This design was run with a modified .lib file in place of the original IHP SG13G2 PDK's. Gate delays, capacitances and power were changed (see the excerpt below), so these are not the results of the original IHP SG13G2. The PDK's .lef, .gds and wire RC files are unchanged.

==> config.mk <==
export PLATFORM = ihp-sg13g2
export DESIGN_NAME = seq_restoring_divider
export DESIGN_NICKNAME = d
export VERILOG_FILES = /design/src/rtl/div_pkg.sv /design/src/rtl/trial_subtractor.sv /design/src/rtl/seq_restoring_divider.sv
export SDC_FILE = /design/constraint.sdc
export NUM_CORES = 1
export LEC_CHECK = 0
export ABC_AREA = 1
export BUFFER_PORTS_ARGS = -buffer_cell sg13g2_buf_2
export CAP_MARGIN = 20
export CORE_MARGIN = 20
export CORE_UTILIZATION = 40
export CTS_CLUSTER_DIAMETER = 30
export DETAILED_ROUTE_END_ITERATION = 7
export GPL_TIMING_DRIVEN = 1
export HOLD_SLACK_MARGIN = 0.15
export LIB_FILES = /design/modified/sg13g2_stdcell_typ_1p20V_25C.lib
export PLACE_DENSITY = 0.63
export SYNTH_ARGS = -nofsm -noshare
export SYNTH_HDL_FRONTEND = slang
export SYNTH_SLANG_ARGS = --single-unit
export TNS_END_PERCENT = 5
==> constraint.sdc <==
create_clock -name clk -period 1 [get_ports clk]
set_clock_uncertainty 0.1 [all_clocks]
set_input_delay 0.05 -clock clk [delete_from_list [all_inputs] [get_ports clk]]
set_output_delay 0.05 -clock clk [all_outputs]
set_load 0.05 [all_outputs]
==> src/rtl/div_pkg.sv <==
// div_pkg: shared types and constants for the sequential restoring divider
package div_pkg;
  typedef enum logic [1:0] {IDLE, RUN, DONE} state_e;
  localparam int DIV_WIDTH = 4;
  localparam int CNT_W = $clog2(DIV_WIDTH);
  localparam logic DBZ_FILL = 1'b1;
endpackage

==> src/rtl/trial_subtractor.sv <==
// trial_subtractor: N-bit unsigned a-b with borrow out (a < b)
module trial_subtractor #(
  parameter int N = 5
) (
  input  logic [N-1:0] a,
  input  logic [N-1:0] b,
  output logic [N-1:0] diff,
  output logic         borrow
);
  assign {borrow, diff} = {1'b0, a} - {1'b0, b};
endmodule

==> src/rtl/seq_restoring_divider.sv <==
// seq_restoring_divider: unsigned restoring divider, one quotient bit per clock, start/busy/done handshake
module seq_restoring_divider
  import div_pkg::*;
#(
  parameter int WIDTH = DIV_WIDTH
) (
  input  logic             clk,
  input  logic             rst,
  input  logic             start,
  input  logic [WIDTH-1:0] dividend,
  input  logic [WIDTH-1:0] divisor,
  output logic [WIDTH-1:0] quotient,
  output logic [WIDTH-1:0] remainder,
  output logic             busy,
  output logic             done,
  output logic             div_by_zero
);
  localparam int CW = (CNT_W > $clog2(WIDTH)) ? CNT_W : $clog2(WIDTH);
  state_e state_q, state_d;
  logic [WIDTH-1:0] q_q, q_d, r_q, r_d, d_q, d_d, quo_q, quo_d, rem_q, rem_d;
  logic [CW-1:0] cnt_q, cnt_d;
  logic dbz_q, dbz_d;
  logic [WIDTH:0] shifted, diff;
  logic borrow;
  // r_q's top bit is kept as the extra bit so divisors with the MSB set compare correctly
  assign shifted = {r_q, q_q[WIDTH-1]};
  trial_subtractor #(.N(WIDTH+1)) u_sub (
    .a(shifted),
    .b({1'b0, d_q}),
    .diff(diff),
    .borrow(borrow)
  );
  always_ff @(posedge clk) begin
    if (rst) begin
      state_q <= IDLE;
      q_q <= '0;
      r_q <= '0;
      d_q <= '0;
      cnt_q <= '0;
      quo_q <= '0;
      rem_q <= '0;
      dbz_q <= 1'b0;
    end else begin
      state_q <= state_d;
      q_q <= q_d;
      r_q <= r_d;
      d_q <= d_d;
      cnt_q <= cnt_d;
      quo_q <= quo_d;
      rem_q <= rem_d;
      dbz_q <= dbz_d;
    end
  end
  always_comb begin
    state_d = state_q;
    q_d = q_q;
    r_d = r_q;
    d_d = d_q;
    cnt_d = cnt_q;
    quo_d = quo_q;
    rem_d = rem_q;
    dbz_d = dbz_q;
    if (state_q == IDLE && start) begin
      if (divisor == '0) begin
        state_d = DONE;
        quo_d = {WIDTH{DBZ_FILL}};
        rem_d = dividend;
        dbz_d = 1'b1;
      end else begin
        state_d = RUN;
        q_d = dividend;
        r_d = '0;
        d_d = divisor;
        cnt_d = CW'(WIDTH-1);
      end
    end else if (state_q == RUN) begin
      // diff's top bit is always 0 when there is no borrow; folding it in keeps every bit live
      q_d = {q_q[WIDTH-2:0], ~(borrow | diff[WIDTH])};
      r_d = borrow ? shifted[WIDTH-1:0] : diff[WIDTH-1:0];
      cnt_d = cnt_q - 1'b1;
      if (cnt_q == '0) begin
        state_d = DONE;
        quo_d = q_d;
        rem_d = r_d;
        dbz_d = 1'b0;
      end
    end else if (state_q == DONE) begin
      state_d = IDLE;
    end
  end
  assign quotient = quo_q;
  assign remainder = rem_q;
  assign div_by_zero = dbz_q;
  assign busy = state_q == RUN;
  assign done = state_q == DONE;
endmodule

==> ihp-sg13g2_excerpts/config.mk <==
# From ihp-sg13g2/config.mk (excerpt)
# The design's config.mk overrides what is set with ?=.
export DONT_USE_CELLS += \
sg13g2_lgcp_1 \
sg13g2_sighold \
sg13g2_slgcp_1 \
sg13g2_dfrbp_2
export MIN_ROUTING_LAYER    ?= Metal2
export MAX_ROUTING_LAYER    ?= Metal5
==> ihp-sg13g2_excerpts/tech.lef <==
# From ihp-sg13g2/lef/sg13g2_tech.lef (excerpt)
LAYER Metal2
  TYPE ROUTING ;
  DIRECTION VERTICAL ;
  PITCH 0.48 ;
  WIDTH 0.20 ;
END Metal2
LAYER Metal3
  TYPE ROUTING ;
  DIRECTION HORIZONTAL ;
  PITCH 0.42 ;
  WIDTH 0.20 ;
END Metal3
LAYER Metal4
  TYPE ROUTING ;
  DIRECTION VERTICAL ;
  PITCH 0.48 ;
  WIDTH 0.20 ;
END Metal4
LAYER Metal5
  TYPE ROUTING ;
  DIRECTION HORIZONTAL ;
  PITCH 0.42 ;
  WIDTH 0.20 ;
END Metal5
# From ihp-sg13g2/lef/sg13g2_stdcell.lef (excerpt)
SITE CoreSite
  CLASS CORE ;
  SIZE 0.48 BY 3.78 ;
END CoreSite
==> ihp-sg13g2_excerpts/setRC.tcl <==
# From ihp-sg13g2/setRC.tcl (excerpt)
# kohm/um and pF/um, for estimates until the routed wires are extracted.
set_layer_rc -layer Metal2 -resistance 2.53519E-03 -capacitance 1.69121E-04
set_layer_rc -layer Metal3 -resistance 1.54329E-03 -capacitance 1.82832E-04
set_layer_rc -layer Metal4 -resistance 6.31424E-04 -capacitance 1.66454E-04
set_layer_rc -layer Metal5 -resistance 6.84051E-04 -capacitance 8.57431E-05
set_wire_rc -signal -resistance 2.07259E-03 -capacitance 1.73072E-04
set_wire_rc -clock -resistance 2.48603E-03 -capacitance 1.44812E-04
==> ihp-sg13g2_excerpts/modified/cells.lib <==
/* modified .lib: these are not the original PDK's values */
/* Excerpt of the modified library that the flow read. It holds, for a selection of cell families,
   the type with the most instances after synthesis of the first run. It also covers part of the
   worst setup path after layout of the first run. Some of that path's arcs have their delay table,
   with only the index points near the path's slews and loads. Of an arc's conditions, only those
   that set its delay on the path are kept. Further tables are examples, with their first few index
   points only. Everything else is left out. */
/* /design/modified/sg13g2_stdcell_typ_1p20V_25C.lib (modified) */
library (sg13g2_stdcell_typ_1p20V_25C) {
  delay_model : table_lookup;
  capacitive_load_unit (1,pf);
  leakage_power_unit : "1pW";
  time_unit : "1ns";
  voltage_unit : "1V";
  nom_voltage : 1.2;
  power_lut_template (POWER_7x7ds1) {
    variable_1 : input_transition_time;
    variable_2 : total_output_net_capacitance;
  }
  lu_table_template (TIMING_DELAY_7x7ds1) {
    variable_1 : input_net_transition;
    variable_2 : total_output_net_capacitance;
  }
  power_lut_template (passive_POWER_7x1ds1) {
    variable_1 : input_transition_time;
  }
  cell (sg13g2_a21oi_1) {
    area : 9.072;
    cell_leakage_power : 156.833;
    pin (Y) {
      direction : "output";
      function : "!((A1*A2)+B1)";
      max_capacitance : 0.3;
      timing () {
        related_pin : "A1";
        timing_sense : negative_unate;
        timing_type : combinational;
        cell_rise (TIMING_DELAY_7x7ds1) {
          index_1 ("0.0186, 0.0966");
          index_2 ("0.001, 0.0234, 0.039");
          values ( \
            "0.0469102, 0.178703, 0.268736", \
            "0.0726478, 0.211162, 0.301619" \
          );
        }
      }
      internal_power () {
        related_pin : "B1";
        rise_power (POWER_7x7ds1) {
          index_1 ("0.0186, 0.0966");
          index_2 ("0.001, 0.0234, 0.039");
          values ( \
            "0.00127877, 0.00153391, 0.00151038", \
            "0.00124488, 0.00139201, 0.00141939" \
          );
        }
      }
    }
    pin (A1) {
      direction : "input";
      capacitance : 0.00268239;
    }
    pin (A2) {
      direction : "input";
      capacitance : 0.00271405;
    }
    pin (B1) {
      direction : "input";
      capacitance : 0.00256168;
    }
  }
  cell (sg13g2_buf_1) {
    area : 7.2576;
    cell_leakage_power : 82.7377;
    pin (X) {
      direction : "output";
      function : "A";
      max_capacitance : 0.3;
      timing () {
        related_pin : "A";
        timing_sense : positive_unate;
        timing_type : combinational;
        cell_rise (TIMING_DELAY_7x7ds1) {
          index_1 ("0.0186, 0.0966");
          index_2 ("0.001, 0.0234, 0.039");
          values ( \
            "0.0631201, 0.14645, 0.201792", \
            "0.105377, 0.18952, 0.244951" \
          );
        }
      }
    }
    pin (A) {
      direction : "input";
      capacitance : 0.00203705;
    }
  }
  cell (sg13g2_dfrbpq_1) {
    area : 48.9888;
    cell_leakage_power : 648.355;
    pin (Q) {
      direction : "output";
      function : "IQ";
      max_capacitance : 0.3;
    }
    pin (CLK) {
      direction : "input";
      capacitance : 0.00229883;
      internal_power () {
        rise_power (passive_POWER_7x1ds1) {
          index_1 ("0.0186, 0.0966, 0.174");
          values ( \
            "0.00618621, 0.00596988, 0.00598466" \
          );
        }
      }
    }
    pin (D) {
      direction : "input";
      capacitance : 0.00117828;
    }
    pin (RESET_B) {
      direction : "input";
      capacitance : 0.00422193;
    }
    ff (IQ,IQN) {
      clear : "RESET_B'";
      clocked_on : "CLK";
      next_state : "D";
    }
  }
  cell (sg13g2_dfrbpq_2) {
    area : 50.8032;
    pin (Q) {
      direction : "output";
      function : "IQ";
      max_capacitance : 0.6;
      timing () {
        related_pin : "CLK";
        timing_sense : non_unate;
        timing_type : rising_edge;
        cell_rise (TIMING_DELAY_7x7ds1) {
          index_1 ("0.0186, 0.0966");
          index_2 ("0.001, 0.0468");
          values ( \
            "0.174178, 0.248815", \
            "0.213229, 0.287856" \
          );
        }
      }
    }
    pin (CLK) {
      direction : "input";
      capacitance : 0.00230662;
    }
    pin (D) {
      direction : "input";
      capacitance : 0.00118132;
    }
    pin (RESET_B) {
      direction : "input";
      capacitance : 0.0042585;
    }
    ff (IQ,IQN) {
      clear : "RESET_B'";
      clocked_on : "CLK";
      next_state : "D";
    }
  }
  cell (sg13g2_inv_1) {
    area : 5.4432;
    cell_leakage_power : 53.5527;
    pin (Y) {
      direction : "output";
      function : "!(A)";
      max_capacitance : 0.3;
      timing () {
        related_pin : "A";
        timing_sense : negative_unate;
        timing_type : combinational;
        cell_rise (TIMING_DELAY_7x7ds1) {
          index_1 ("0.0186, 0.0966, 0.174");
          index_2 ("0.001, 0.0234");
          values ( \
            "0.0162461, 0.0670686", \
            "0.0314684, 0.100629", \
            "0.0390728, 0.127214" \
          );
        }
      }
    }
    pin (A) {
      direction : "input";
      capacitance : 0.00226529;
    }
  }
  cell (sg13g2_nand2_1) {
    area : 7.2576;
    cell_leakage_power : 77.9958;
    pin (Y) {
      direction : "output";
      function : "!(A*B)";
      max_capacitance : 0.3;
      timing () {
        related_pin : "A";
        timing_sense : negative_unate;
        timing_type : combinational;
        cell_rise (TIMING_DELAY_7x7ds1) {
          index_1 ("0.0186, 0.0966");
          index_2 ("0.001, 0.0234, 0.039");
          values ( \
            "0.0243083, 0.0929405, 0.139203", \
            "0.046765, 0.138579, 0.186491" \
          );
        }
      }
    }
    pin (A) {
      direction : "input";
      capacitance : 0.00268391;
    }
    pin (B) {
      direction : "input";
      capacitance : 0.00276965;
    }
  }
  cell (sg13g2_nor2_1) {
    area : 7.2576;
    cell_leakage_power : 93.7036;
    pin (Y) {
      direction : "output";
      function : "!(A+B)";
      max_capacitance : 0.3;
      internal_power () {
        related_pin : "B";
        rise_power (POWER_7x7ds1) {
          index_1 ("0.0186, 0.0966");
          index_2 ("0.001, 0.0234, 0.039");
          values ( \
            "0.00167468, 0.00198792, 0.0019898", \
            "0.00161214, 0.00179802, 0.00182465" \
          );
        }
      }
    }
    pin (A) {
      direction : "input";
      capacitance : 0.00273661;
    }
    pin (B) {
      direction : "input";
      capacitance : 0.00262715;
    }
  }
  cell (sg13g2_nor2_2) {
    area : 10.8864;
    pin (Y) {
      direction : "output";
      function : "!(A+B)";
      max_capacitance : 0.3;
      timing () {
        related_pin : "B";
        timing_sense : negative_unate;
        timing_type : combinational;
        cell_fall (TIMING_DELAY_7x7ds1) {
          index_1 ("0.0186, 0.0966");
          index_2 ("0.001, 0.0234");
          values ( \
            "0.0154105, 0.0371361", \
            "0.030134, 0.0678988" \
          );
        }
      }
    }
    pin (A) {
      direction : "input";
      capacitance : 0.00522299;
    }
    pin (B) {
      direction : "input";
      capacitance : 0.00504389;
    }
  }
  cell (sg13g2_nor2b_1) {
    area : 9.072;
    pin (Y) {
      direction : "output";
      function : "!(A+!B_N)";
      max_capacitance : 0.3;
      timing () {
        related_pin : "A";
        timing_sense : negative_unate;
        timing_type : combinational;
        cell_rise (TIMING_DELAY_7x7ds1) {
          index_1 ("0.0186, 0.0966");
          index_2 ("0.001, 0.0234");
          values ( \
            "0.0275512, 0.131109", \
            "0.0454382, 0.158621" \
          );
        }
      }
    }
    pin (A) {
      direction : "input";
      capacitance : 0.00263113;
    }
    pin (B_N) {
      direction : "input";
      capacitance : 0.00203934;
    }
  }
  cell (sg13g2_nor2b_2) {
    area : 12.7008;
    pin (Y) {
      direction : "output";
      function : "!(A+!B_N)";
      max_capacitance : 0.6;
      timing () {
        related_pin : "A";
        timing_sense : negative_unate;
        timing_type : combinational;
        cell_fall (TIMING_DELAY_7x7ds1) {
          index_1 ("0.0186, 0.0966");
          index_2 ("0.001, 0.0468");
          values ( \
            "0.0156407, 0.0594453", \
            "0.0306505, 0.0954814" \
          );
        }
      }
    }
    pin (A) {
      direction : "input";
      capacitance : 0.00510449;
    }
    pin (B_N) {
      direction : "input";
      capacitance : 0.00241242;
    }
  }
  cell (sg13g2_nor3_2) {
    area : 16.3296;
    pin (Y) {
      direction : "output";
      function : "!(A+B+C)";
      max_capacitance : 0.6;
      timing () {
        related_pin : "A";
        timing_sense : negative_unate;
        timing_type : combinational;
        cell_fall (TIMING_DELAY_7x7ds1) {
          index_1 ("0.174, 0.3294");
          index_2 ("0.001, 0.0468");
          values ( \
            "0.0579973, 0.128637", \
            "0.0770588, 0.172254" \
          );
        }
      }
      timing () {
        related_pin : "C";
        timing_sense : negative_unate;
        timing_type : combinational;
        cell_rise (TIMING_DELAY_7x7ds1) {
          index_1 ("0.0186, 0.0966");
          index_2 ("0.001, 0.0468");
          values ( \
            "0.0361124, 0.19775", \
            "0.0542314, 0.220614" \
          );
        }
      }
    }
    pin (A) {
      direction : "input";
      capacitance : 0.00518372;
    }
    pin (B) {
      direction : "input";
      capacitance : 0.00517662;
    }
    pin (C) {
      direction : "input";
      capacitance : 0.00501466;
    }
  }
  cell (sg13g2_tiehi) {
    area : 7.2576;
    cell_leakage_power : 57.4854;
    pin (L_HI) {
      direction : "output";
      function : "1";
    }
  }
  cell (sg13g2_xnor2_1) {
    area : 14.5152;
    cell_leakage_power : 270.726;
    pin (Y) {
      direction : "output";
      function : "!(A^B)";
      max_capacitance : 0.3;
    }
    pin (A) {
      direction : "input";
      capacitance : 0.00432878;
    }
    pin (B) {
      direction : "input";
      capacitance : 0.003918;
    }
  }
  cell (sg13g2_xor2_1) {
    area : 14.5152;
    pin (X) {
      direction : "output";
      function : "(A^B)";
      max_capacitance : 0.3;
      timing () {
        related_pin : "A";
        timing_sense : positive_unate;
        timing_type : combinational;
        when : "!B";
        cell_rise (TIMING_DELAY_7x7ds1) {
          index_1 ("0.0186, 0.0966");
          index_2 ("0.001, 0.0234");
          values ( \
            "0.0574683, 0.164512", \
            "0.0869616, 0.193463" \
          );
        }
      }
    }
    pin (A) {
      direction : "input";
      capacitance : 0.00442386;
    }
    pin (B) {
      direction : "input";
      capacitance : 0.00395442;
    }
  }
}
# results with the modified .lib
== Word-level counts from Yosys, hierarchy flattened ==
Index checks and enable logic that the tools add are counted.

* Bitwise gates (word level): 3
* Equality and inequality tests: 5
* Shift operators: 0
* Multiply operators: 0
* $lt $le $gt $ge: 0
* Add/sub/neg operators: 2
* Div/mod/pow operators: 0
* Multiplexer cells: 27
* Reduce and logical (&&, ||, !) cells: 11

{| class="wikitable"
|+ Operator list
! cell !! number
|-
| two-way mux 4 bit || 15
|-
| two-way mux 2 bit || 8
|-
| AND reduction 2 bit || 3
|-
| subtractor 5 x 4 -> 6 bit || 1
|-
| zero test 2 bit || 2
|-
| zero test 4 bit || 1
|-
| two-way mux 1 bit || 4
|-
| nonzero test 2 bit || 2
|-
| != test 3 x 1 -> 1 bit (second input constant) || 1
|-
| AND reduction 3 bit || 1
|-
| nonzero test 3 bit || 1
|-
| equality test 2 x 1 -> 1 bit (second input constant) || 1
|-
| equality test 2 bit (second input constant) || 1
|-
| != test 2 x 1 -> 1 bit (second input constant) || 1
|-
| != test 2 bit (second input constant) || 1
|-
| inverter 1 bit || 2
|-
| subtractor 2 x 1 -> 2 bit (second input constant) || 1
|-
| logical AND 1 bit || 1
|-
| bitwise OR 1 bit || 1
|}

* RAM bits: 0
* Latch bits: 0
* Output and inout bits: 11
* Bits of input ports: 11
* ROM bits: 0
* Flip-flop bits (word level): 25
* Memories: 0
* Logic and storage cells: 56

== Longest topological paths before layout ==
Gate-level depths: netlist of the first run.

* Depth in word-level cells: 6
* Depth in mapped cells: 13
* Depth with buffers taken out: 13

== By module ==
Synthesis of the first run repeated with hierarchy kept, for this count alone.

* Cell total of the unflattened synthesis: 222
* Area total of the unflattened synthesis: 2895.8 µm²

{| class="wikitable"
|+ Modules (own cells, without submodules)
! module !! sequential area each (µm²) !! times used !! area each (µm²) !! cells an instance
|-
| seq_restoring_divider || 1224.7 || 1 || 2621.8 || 198
|-
| trial_subtractor || 0.0 || 1 || 274.0 || 24
|}

== Least setup slack after synthesis of the first run ==
No wires, ideal clock.

* Path kind: register -> register
* Start: register state_q[0]
* End: register r_q[1]
* Setup slack: -267 ps
* Library setup time: 121 ps
* Clock period less this slack: 1267 ps
* Cell stages (with the launch flop): 9
* Data arrival time: 1046 ps
* Path through: dfrbpq_1 inv_1 nor2_1 a21oi_1 nor2_1 inv_2 buf_8 a21oi_1 nor2b_1

{| class="wikitable"
|+ RTL lines
! item !! line !! text
|-
| from (decl) || seq_restoring_divider.sv:19 || <nowiki>state_e state_q, state_d;</nowiki>
|-
| from (signal assigned) || seq_restoring_divider.sv:44 || <nowiki>state_q <= state_d;</nowiki>
|-
| equality test 2 x 1 -> 1 bit || n/a ||
|-
| net busy || seq_restoring_divider.sv:14 || <nowiki>output logic busy,</nowiki>
|-
| nonzero test 2 bit (no line) || n/a ||
|-
| AND reduction 2 bit (no line) || n/a ||
|-
| to (signal assigned) || seq_restoring_divider.sv:46 || <nowiki>r_q <= r_d;</nowiki>
|-
| to (decl) || seq_restoring_divider.sv:20 || <nowiki>logic [WIDTH-1:0] q_q, q_d, r_q, r_d, d_q, d_d, quo_q, quo_d, rem_q, rem_d;</nowiki>
|}

The timed path passes the listed nets, and every way through them passes these cells.
A chain may end at the register's enable or synchronous reset.

== Final worst setup path of the first run ==
* Start: register r_q[0]
* End: register r_q[0]

* Cells in the longest elaborated chain, start to end: 4

{| class="wikitable"
|+ RTL lines
! item !! line !! text
|-
| subtractor 5 x 4 -> 6 bit || trial_subtractor.sv:10 || <nowiki>assign {borrow, diff} = {1'b0, a} - {1'b0, b};</nowiki>
|-
| two-way mux 4 bit || seq_restoring_divider.sv:79 || <nowiki>r_d = borrow ? shifted[WIDTH-1:0] : diff[WIDTH-1:0];</nowiki>
|-
| two-way mux 4 bit || seq_restoring_divider.sv:76 || <nowiki>end else if (state_q == RUN) begin</nowiki>
|-
| two-way mux 4 bit || seq_restoring_divider.sv:63 || <nowiki>if (state_q == IDLE && start) begin</nowiki>
|}

Every way passes these cells. The select of a mux whose other input is x is not followed.

== Cells and area after synthesis of the first run, for the excerpt's cell types ==
{| class="wikitable"
|+ Instances and area
! cell !! number !! area (µm²)
|-
| nor2_1 || 42 || 304.8
|-
| inv_1 || 31 || 168.7
|-
| dfrbpq_1 || 25 || 1224.7
|-
| a21oi_1 || 25 || 226.8
|-
| nor2b_1 || 21 || 190.5
|-
| nand2_1 || 7 || 50.8
|-
| xnor2_1 || 4 || 58.1
|-
| buf_1 || 4 || 29.0
|-
| nor3_2 || 2 || 32.7
|-
| xor2_1 || 2 || 29.0
|-
| nor2b_2 || 1 || 12.7
|-
| nor2_2 || 1 || 10.9
|-
| tiehi || 1 || 7.3
|-
| types not in the excerpt (7) || 22 || 246.7
|-
| all cells || 188 || 2592.7
|}

== Cell delays on the worst setup path of the routed design of the first run ==
Loads are pin plus wire capacitance. Wire resistance can move a delay away from a plain table lookup.

* Path kind: register -> register
* Launch clock arrival: 0.2549 ns

{| class="wikitable"
|+ Arcs
! cell !! pins !! edges !! wire delay to the input (ns) !! slew at the input (ns) !! load (pF) !! arc delay (ns)
|-
| dfrbpq_2 || CLK to Q || rise to rise || 0.0000 || 0.0572 || 0.0125 || 0.2121
|-
| xor2_1 || A to X || rise to rise || 0.0002 || 0.0406 || 0.0083 || 0.1008
|-
| nor2_2 || B to Y || rise to fall || 0.0001 || 0.0753 || 0.0062 || 0.0338
|-
| nor2b_2 || A to Y || fall to rise || 0.0001 || 0.0234 || 0.0059 || 0.0364
|-
| nor2b_1 || A to Y || rise to fall || 0.0000 || 0.0332 || 0.0031 || 0.0243
|-
| nor2b_1 || A to Y || fall to rise || 0.0000 || 0.0192 || 0.0088 || 0.0635
|-
| nor2b_2 || A to Y || rise to fall || 0.0001 || 0.0682 || 0.0094 || 0.0357
|-
| nor3_2 || C to Y || fall to rise || 0.0001 || 0.0254 || 0.0409 || 0.1785
|-
| nor3_2 || A to Y || rise to fall || 0.0004 || 0.2191 || 0.0054 || 0.0711
|-
| nor3_2 || C to Y || fall to rise || 0.0000 || 0.0463 || 0.0109 || 0.0778
|-
| nor2b_1 || A to Y || rise to fall || 0.0002 || 0.0808 || 0.0071 || 0.0454
|-
| nor2b_1 || A to Y || fall to rise || 0.0001 || 0.0308 || 0.0037 || 0.0432
|}

* Data arrival time: 1.1788 ns
* Required time: 1.0369 ns
* Setup slack: -0.1419 ns

# results with the modified .lib
==> flow_metrics.py, run 1 <==
metrics = {
    "layout": {
        "instances_no_fill": 283,
        "fillers": 352,
        "final_cell_area_um2": 3730,
        "antennaDiodeCount": 0,
        "fin_nets": 293,
        "final_core_util_pct": 61.56,
        "syn_to_final_growth_pct": 43.88,
        "drive_gt1_share_pct": 28.98,
    },
    "grt": {
        "grt_max_degree": 9,
        "grt_overflow": 0,
        "grt_pass1_vias": 1437,
        "grt_use_total_pct": 5.113,
        "antenna_found_initial": 0,
        "grt_pass1_wl_um": 8143,
    },
    "route": {
        "route.detailed.drc": 0,
        "drt-total-wl_um": 5069,
        "routedWlPerCell_um": 17.91,
        "drt_iter0_markers": 40,
        "vias": 1351,
        "via_per_inst": 4.774,
        "drtPass1Iterations": 4,
        "ant_nets": 0,
    },
    "clock_tree": {
        "clk_pin_slew_ps": 60,
        "htree_levels": 2,
        "cts_buffer_depth": 2,
        "cts_buffers": 5,
        "insertion_delay_ps": 260,
        "cts_sinks": 25,
        "cts_tree": "built",
        "root_buffer": "buf_4",
        "cts-hold-fix-buffers": 9,
    },
    "synth": {
        "synth_warnings": 1,
        "ys_top_cells_by_count": "nor2_1, inv_1, a21oi_1, dfrbpq_1, nor2b_1",
        "netlist_area_um2": 2593,
        "yosysMostFrequentCell": "nor2_1",
        "synthTopCellsByArea": "dfrbpq_1, nor2_1, a21oi_1",
        "yosysTopAreaCell": "dfrbpq_1",
        "postSynthAreaPerCell_um2": 13.79,
        "synthFlopType": "dfrbpq_1",
        "yosys.cell_types.count": 20,
        "synth_cells": 188,
        "ys_seq_area_share_pct": 47.24,
        "synth.top_cell.area_share_pct": 47.24,
        "ys_ff_latch": 25,
    },
    "timing": {
        "worst_pin_slew_ps": 219.1,
        "setup_viol": 23,
        "max_freq_mhz": 875.7,
        "finalSetupTns_ps": -1746,
        "drv_slew": 0,
        "grt_setup_unrepaired": "yes",
        "slew_headroom_pct": 91.26,
        "drv_fanout": 0,
        "final.min_clock_period_ps": 1142,
        "period_share_pct": 114.2,
        "finalWorstSetupSlack_ps": -141.9,
        "final_hold_viol_count": 0,
    },
    "critical_path": {
        "crit_path_frequent_cell": "nor2b_1",
        "startpoint_type": "flip-flop",
        "slowest_stage": "dfrbpq_2",
        "path_cells": "xor2_1 -> nor2_2 -> nor2b_2 -> nor2b_1 -> nor2b_1 -> nor2b_2 -> nor3_2 -> nor3_2 -> nor3_2 -> nor2b_1 -> nor2b_1",
        "r2r_slack_ps": -140,
        "crit_required_ps": 1040,
        "worstPathArrival_ps": 1180,
        "r2r-end": "r_q[0]",
        "cp_slowest_stage_delay_ps": 210,
        "worst-path-max-fanout": 7,
        "r2r-start": "r_q[0]",
        "ff2ff_path_depth": 11,
        "worstSetupPathType": "reg2reg",
        "endpoint_kind": "flip-flop",
    },
    "placement": {
        "pre_cts_ws_ps": -124.3,
        "dp_cells": 265,
        "dp_hpwl_um": 3739,
        "dpl_cell_area_um2": 3219,
        "gp_congestion": 0.4729,
        "io_buffers": 21,
    },
    "run": {
        "drv_cap": 0,
    },
    "floorplanning": {
        "die_area_um2": 14520,
        "pin_count": 22,
        "coreArea_um2": 6060,
        "rows": 20,
        "fp.dieW_um": 120.5,
        "num_tap_cells": 0,
        "initial_core_util_pct": 42.78,
        "die_y_um": 120.5,
    },
    "power_and_ir_drop": {
        "power_density_nw_per_um2": 530.8,
        "clockPowerShare_pct": 18.4,
        "pwr-share-comb_pct": 36.9,
        "seqPwrFrac_pct": 44.6,
        "irDropWorstVdd_v": 0.005480,
        "internal_power_mw": 1.263,
        "power_switching_uw": 716.6,
        "p_leak_nw": 164.0,
        "p_sw_share_pct": 36.19,
    },
    "hold_path": {
        "min_path_type": "in2reg",
        "holdPathStages": 6,
        "worstHoldStart": "divisor[2]",
        "hold_end": "div_by_zero",
    },
    "run_status": {
        "status": "complete, but fails checks",
        "violations": "setup timing",
    },
}
[cell families (layout without fill, tap and decap cells)]
| logic type | after synthesis | in the layout | share of synthesized area, % |
|---|---|---|---|
| XOR/XNOR | 6 | 6 | 3.359 |
| other | 1 | 25 | 0.2799 |
| AO/OA/AOI/OAI | 31 | 31 | 11.68 |
| flip-flops | 25 | 25 | 47.24 |
| AND/OR/NAND/NOR | 85 | 85 | 27.15 |
| buffers and inverters | 40 | 111 | 10.29 |
[worst max-delay path, delay by kind of cell (launching register included)]
| kind | cells | cell delay (ps) |
|---|---|---|
| XOR/XNOR | 1 | 100 |
| flip-flops | 1 | 210 |
| AND/OR/NAND/NOR | 10 | 610 |
[sequential cells by signal, summed over array words and instances (netlist names)]
signal / cells
quotient: 4
r_q: 4
state_q: 2
div_by_zero: 1
q_q: 4
d_q: 4
cnt_q: 2
remainder: 4
[area by class of cell]
type                            instances  area [um2]  share of cell area [%]
Multi-Input combinational cell        122        1236                   33.12
Inverter                               34       199.6                   5.350
Clock buffer                            8       99.79                   2.675
Sequential cell                        25        1228                   32.93
Tie cell                               25       181.4                   4.864
Timing Repair Buffer                   69       785.6                   21.06
[timing repair]
action	CTS	global route
endpoints found under the setup margin	25	27
pin swaps	3	10
setup buffers	0	1
hold endpoints to repair	24	6
resized for setup	14	28
[how the worst max path moves through the flow]
stage / start / end / slack (ps) / depth (start not counted)
final: r_q[0] / r_q[0] / -140 / 11
after detailed placement: r_q[0] / r_q[0] / -120 / 11
after CTS: d_q[1] / r_q[0] / -120 / 11
after floorplan: state_q[0] / r_q[1] / -20 / 8
after global routing: d_q[1] / r_q[0] / -230 / 11
after global placement: divisor[3] / remainder[2] / -100 / 10
[placed cells by master, fill, tap and decap left out, drive strengths merged]
master,Yosys,layout
nor2,43,43
xnor2,4,4
nor4,1,1
nor3,12,12
buf,6,68
inv,34,34
tiehi,1,25
nor2b,22,22
a21o,2,2
dfrbpq,25,25
xor2,2,2
a22oi,2,2
a21oi,25,25
a221oi,2,2
nand2,7,7
dlygate4sd3,0,9
[metrics by stage]
step,hold slack (ps),total power [mW]
6_report,61.45,1.980
5_1_grt,59.48,2.117
4_1_cts,29.26,1.896
3_5_place_dp,164.0,1.486
3_3_place_gp,160.7,1.481
2_1_floorplan,65.26,1.312
[layer usage]
metal,up-vias,GRT usage (%),wire [um]
Metal2,578,12.64,2764
Metal4,0,0,46
Metal3,10,8.338,2257
Metal5,-,0,0
Metal1,763,-,-
[power groups by stage]
stage | clock network (mW) | registers, mW | logic (mW)
floorplan | 0 | 0.950 | 0.362
global placement | 0 | 0.893 | 0.587
detailed placement | 0 | 0.894 | 0.592
CTS | 0.379 | 0.882 | 0.635
global route | 0.417 | 0.890 | 0.810
finish | 0.365 | 0.884 | 0.732
(Power assumes the default switching activity.)
==> run 2, diff against run 1 <==
--- a/config.mk
+++ b/config.mk
@@ -15,7 +15,7 @@
 export GPL_TIMING_DRIVEN = 1
 export HOLD_SLACK_MARGIN = 0.15
 export LIB_FILES = /design/modified/sg13g2_stdcell_typ_1p20V_25C.lib
-export PLACE_DENSITY = 0.63
+export PLACE_DENSITY = 0.61
 export SYNTH_ARGS = -nofsm -noshare
 export SYNTH_HDL_FRONTEND = slang
 export SYNTH_SLANG_ARGS = --single-unit
==> constraint.sdc (replaced) <==
create_clock -name clk -period 1.2 [get_ports clk]
set_clock_uncertainty 0.1 [all_clocks]
set_input_delay 0.06 -clock clk [delete_from_list [all_inputs] [get_ports clk]]
set_output_delay 0.06 -clock clk [all_outputs]
set_load 0.05 [all_outputs]
# results with the modified .lib
==> flow_metrics.py, run 2 (synthesized netlist as in run 1, its figures left out) <==
metrics = {
    "grt": {
        "grt_overflow": 0,
        "grt_max_degree": 9,
        "grt_use_total_pct": 4.379,
        "grt_pass1_vias": 1257,
        "antenna_found_initial": 0,
        "grt_pass1_wl_um": 6933,
    },
    "layout": {
        "final_cell_mix": "nor2_1, inv_1, buf_2",
        "final_cell_area_um2": 3197,
        "layout_commonest_cell": "nor2_1",
        "multi_input_area_um2": 1105,
        "syn_to_final_growth_pct": 23.30,
        "drive_gt1_share_pct": 18.50,
        "fillers": 384,
        "antennaDiodeCount": 0,
        "instances_no_fill": 254,
        "final_core_util_pct": 52.75,
        "seq_area_um2": 1234,
        "fin_nets": 264,
    },
    "run_status": {
        "violations": "hold timing",
        "status": "complete, but fails checks",
    },
    "timing": {
        "hold_ws_ps": -86.43,
        "max_freq_mhz": 895.4,
        "period_share_pct": 93.07,
        "setup_viol": 0,
        "drv_fanout": 0,
        "final.min_clock_period_ps": 1117,
        "finalSetupTns_ps": 0,
        "drv_slew": 0,
        "worst_pin_slew_ps": 181.3,
        "final_hold_viol_count": 5,
        "grt_setup_unrepaired": "yes",
        "slew_headroom_pct": 92.77,
        "finalWorstSetupSlack_ps": 83.16,
    },
    "clock_tree": {
        "cts_buffer_depth": 2,
        "insertion_delay_ps": 250,
        "root_buffer": "buf_4",
        "postCtsSetupBuffers": 0,
        "cts_sinks": 25,
        "cts-hold-fix-buffers": 5,
        "htree_levels": 2,
        "clk_pin_slew_ps": 60,
        "cts_buffers": 5,
        "cts_tree": "built",
    },
    "floorplanning": {
        "coreArea_um2": 6060,
        "die_y_um": 120.5,
        "fp.dieW_um": 120.5,
        "initial_core_util_pct": 42.78,
        "die_area_um2": 14520,
        "pin_count": 22,
        "rows": 20,
        "num_tap_cells": 0,
    },
    "power_and_ir_drop": {
        "irDropWorstVdd_v": 0.004158,
        "finalPower_mw": 1.489,
        "p_leak_nw": 188.1,
        "power_density_nw_per_um2": 465.9,
    },
    "placement": {
        "io_buffers": 21,
        "dp_hpwl_um": 3426,
        "dp_cells": 241,
        "dpl_cell_area_um2": 2992,
        "gp_congestion": 0.4869,
        "pre_cts_ws_ps": 35.89,
    },
    "run": {
        "drv_cap": 0,
    },
    "route": {
        "route.detailed.drc": 0,
        "drtPass1Iterations": 4,
        "drt-total-wl_um": 4334,
        "drt_iter0_markers": 29,
        "routedWlPerCell_um": 17.06,
        "via_per_inst": 4.886,
        "ant_nets": 0,
        "vias": 1241,
    },
    "hold_path": {
        "holdPathStages": 3,
        "min_path_type": "in2reg",
    },
    "critical_path": {
        "worst-path-max-fanout": 7,
        "endpoint_kind": "flip-flop",
        "worstSetupPathType": "reg2reg",
        "startpoint_type": "flip-flop",
        "worstPathArrival_ps": 1150,
        "crit_required_ps": 1230,
        "ff2ff_path_depth": 11,
    },
}
==> run 2: power breakdown <==
group	switching, mW	total, mW	internal [mW]
Sequential	0.0351	0.737	0.702
Clock	0.167	0.290	0.122
Combinational	0.306	0.462	0.157
==> run 2: critical path, cell delays in order, from the launching register on <==
cell and delay (ps):
dfrbpq_2 210, xor2_1 90, nor2_1 30, nor2b_1 60, nor2b_1 30, nor2b_1 70, nor2b_1 50, nor3_2 120
nor2_1 50, nor3_1 110, nor2b_1 50, nor2b_1 40
==> run 2: worst paths after layout <==
check,start,endpoint,slack [ps]
setup / recovery,r_q[0],remainder[2],80
hold / removal,divisor[3],d_q[3],-90
setup reg to reg,r_q[0],remainder[2],80
hold reg to reg,q_q[0],q_q[0],190
==> run 2: cell type report <==
| class | count | area share, % |
|---|---|---|
| clock buffer | 8 | 3.121 |
| inverter | 34 | 5.959 |
| timing repair buffer | 40 | 12.09 |
| tie | 25 | 5.675 |
| sequential | 25 | 38.59 |
| multi-input combinational | 122 | 34.56 |
==> run 2: metal layers <==
metal	global-route usage (%)	wire length (um)	share of wire [%]
Metal5	0	20	0.46
Metal2	11.80	2494	58
Metal3	6.404	1709	39
Metal4	0	110	2.5
==> run 2: repair_timing <==
action	in CTS	in global routing
hold endpoints to repair	21	11
resized for setup	0	8
endpoints found under the setup margin	0	10
==> run 3, diff against run 2 <==
--- a/config.mk
+++ b/config.mk
@@ -16,6 +16,7 @@
 export HOLD_SLACK_MARGIN = 0.15
 export LIB_FILES = /design/modified/sg13g2_stdcell_typ_1p20V_25C.lib
 export PLACE_DENSITY = 0.61
+export SETUP_SLACK_MARGIN = 0.2
 export SYNTH_ARGS = -nofsm -noshare
 export SYNTH_HDL_FRONTEND = slang
 export SYNTH_SLANG_ARGS = --single-unit
==> constraint.sdc (replaced) <==
create_clock -name clk -period 1.2 [get_ports clk]
set_clock_uncertainty 0.1 [all_clocks]
set_input_delay 0.06 -clock clk [delete_from_list [all_inputs] [get_ports clk]]
set_output_delay 0.06 -clock clk [all_outputs]
set_load 0.02 [all_outputs]
# results with the modified .lib
==> flow_metrics.py, run 3 (synthesized netlist as in run 1, its figures left out) <==
metrics = {
    "route": {
        "drtPass1Iterations": 4,
        "ant_nets": 0,
        "drt_iter0_markers": 29,
        "routedWlPerCell_um": 17.20,
        "route.detailed.drc": 0,
        "via_per_inst": 4.798,
        "drt-total-wl_um": 4420,
        "vias": 1233,
    },
    "placement": {
        "dpl_cell_area_um2": 2992,
        "dp_hpwl_um": 3513,
        "io_buffers": 21,
        "gp_congestion": 0.4952,
    },
    "power_and_ir_drop": {
        "power_density_nw_per_um2": 450.4,
        "irDropWorstVdd_v": 0.004589,
        "p_leak_nw": 185.3,
    },
    "layout": {
        "multi_input_area_um2": 1163,
        "fillers": 365,
        "layout_commonest_cell": "nor2_1",
        "antennaDiodeCount": 0,
        "final_cell_area_um2": 3326,
        "drive_gt1_share_pct": 23.35,
        "final_cell_mix": "nor2_1, inv_1, buf_2",
        "final_core_util_pct": 54.88,
        "fin_nets": 267,
        "seq_area_um2": 1230,
        "syn_to_final_growth_pct": 28.27,
    },
    "clock_tree": {
        "cts_tree": "built",
        "htree_levels": 2,
        "clk_pin_slew_ps": 60,
        "root_buffer": "buf_4",
        "cts-hold-fix-buffers": 5,
        "cts_buffers": 5,
        "cts_sinks": 25,
        "insertion_delay_ps": 250,
        "cts_buffer_depth": 2,
    },
    "timing": {
        "slew_headroom_pct": 91.97,
        "max_freq_mhz": 884.5,
        "hold_ws_ps": -83.87,
        "drv_slew": 0,
        "final.min_clock_period_ps": 1131,
        "worst_pin_slew_ps": 201.5,
        "grt_setup_unrepaired": "yes",
        "final_hold_viol_count": 5,
        "drv_fanout": 0,
        "setup_viol": 0,
        "finalSetupTns_ps": 0,
        "period_share_pct": 94.22,
    },
    "floorplanning": {
        "coreArea_um2": 6060,
        "pin_count": 22,
        "die_y_um": 120.5,
        "rows": 20,
        "die_area_um2": 14520,
        "initial_core_util_pct": 42.78,
        "fp.dieW_um": 120.5,
        "num_tap_cells": 0,
    },
    "grt": {
        "grt_use_total_pct": 4.631,
        "grt_pass1_vias": 1350,
        "grt_max_degree": 9,
        "grt_overflow": 0,
        "antenna_found_initial": 0,
        "grt_pass1_wl_um": 7480,
    },
    "run_status": {
        "status": "complete, but fails checks",
        "violations": "hold timing",
    },
    "critical_path": {
        "endpoint_kind": "flip-flop",
        "worst-path-max-fanout": 7,
        "crit_end": "r_q[3]",
        "ff2ff_path_depth": 12,
        "startpoint_type": "flip-flop",
        "crit_path_frequent_cell": "nor2b_1",
        "crit_required_ps": 1240,
        "worstPathArrival_ps": 1170,
        "worstSetupPathType": "reg2reg",
        "crit_start": "r_q[0]",
        "r2r_slack_ps": 70,
        "slowest_stage": "dfrbpq_2",
        "r2r-start": "r_q[0]",
        "path_cells": "xor2_1 -> nor2_1 -> nor2b_1 -> nor2b_1 -> nor2b_1 -> nor2b_1 -> nor3_2 -> inv_2 -> nor2_1 -> nor3_2 -> nor2_1 -> nor2b_1",
        "r2r-end": "r_q[3]",
        "cp_slowest_stage_delay_ps": 210,
    },
    "hold_path": {
        "holdPathStages": 3,
        "min_path_type": "in2reg",
    },
    "run": {
        "drv_cap": 0,
    },
}
## run 3: worst min-delay path by stage
stage | from | to
2_1_floorplan | divisor[1] | d_q[1]
3_3_place_gp | rst | q_q[0]
3_5_place_dp | rst | q_q[0]
4_1_cts | divisor[2] | d_q[2]
5_1_grt | divisor[3] | d_q[3]
6_report | divisor[2] | d_q[2]
## run 3: metal layers
metal	wire (um)	GRT usage (%)
Metal2	2648	11.94
Metal3	1743	7.182
Metal4	28	0
Metal5	0	0
## run 3: where the power goes
part	internal, mW	switching, mW	total, mW
Sequential	0.701	0.0358	0.737
Combinational	0.180	0.295	0.475
Clock	0.122	0.163	0.285
## run 3: layout make-up
type,instances,area share [%]
clock buffers,8,3.001
inverters,34,6.056
multi-input cells,122,34.97
flip-flops and latches,25,36.99
tie cells,25,5.456
repair buffers,43,13.53
## run 3: stage by stage
| step | setup WS (ps) | hold WS [ps] | cells | power, mW |
|---|---|---|---|---|
| after global placement | 11.03 | 152.7 | 239 | 1.160 |
| after floorplan | 186.7 | 75.26 | 212 | 1.045 |
| after CTS | 48.01 | -94.31 | 256 | 1.487 |
| after detailed placement | 6.917 | 147.6 | 239 | 1.159 |
| final | 69.38 | -83.87 | 257 | 1.498 |
| after global routing | -46.95 | -97.03 | 257 | 1.616 |
## run 3: repair_timing
| action | in CTS | in global routing |
|---|---|---|
| pin swaps | 2 | 8 |
| endpoints found under the setup margin | 22 | 25 |
| gates resized for setup | 7 | 18 |
| endpoints found under the hold margin | 24 | 15 |
| setup buffers | 4 | 1 |
## run 3: worst max-delay path, delay by kind of cell, from the launching register on
| kind | cells | cell delay (ps) |
|---|---|---|
| xor gates and xnor gates | 1 | 90 |
| buffers and inverters | 1 | 60 |
| DFF | 1 | 210 |
| and+or+nand+nor | 10 | 550 |
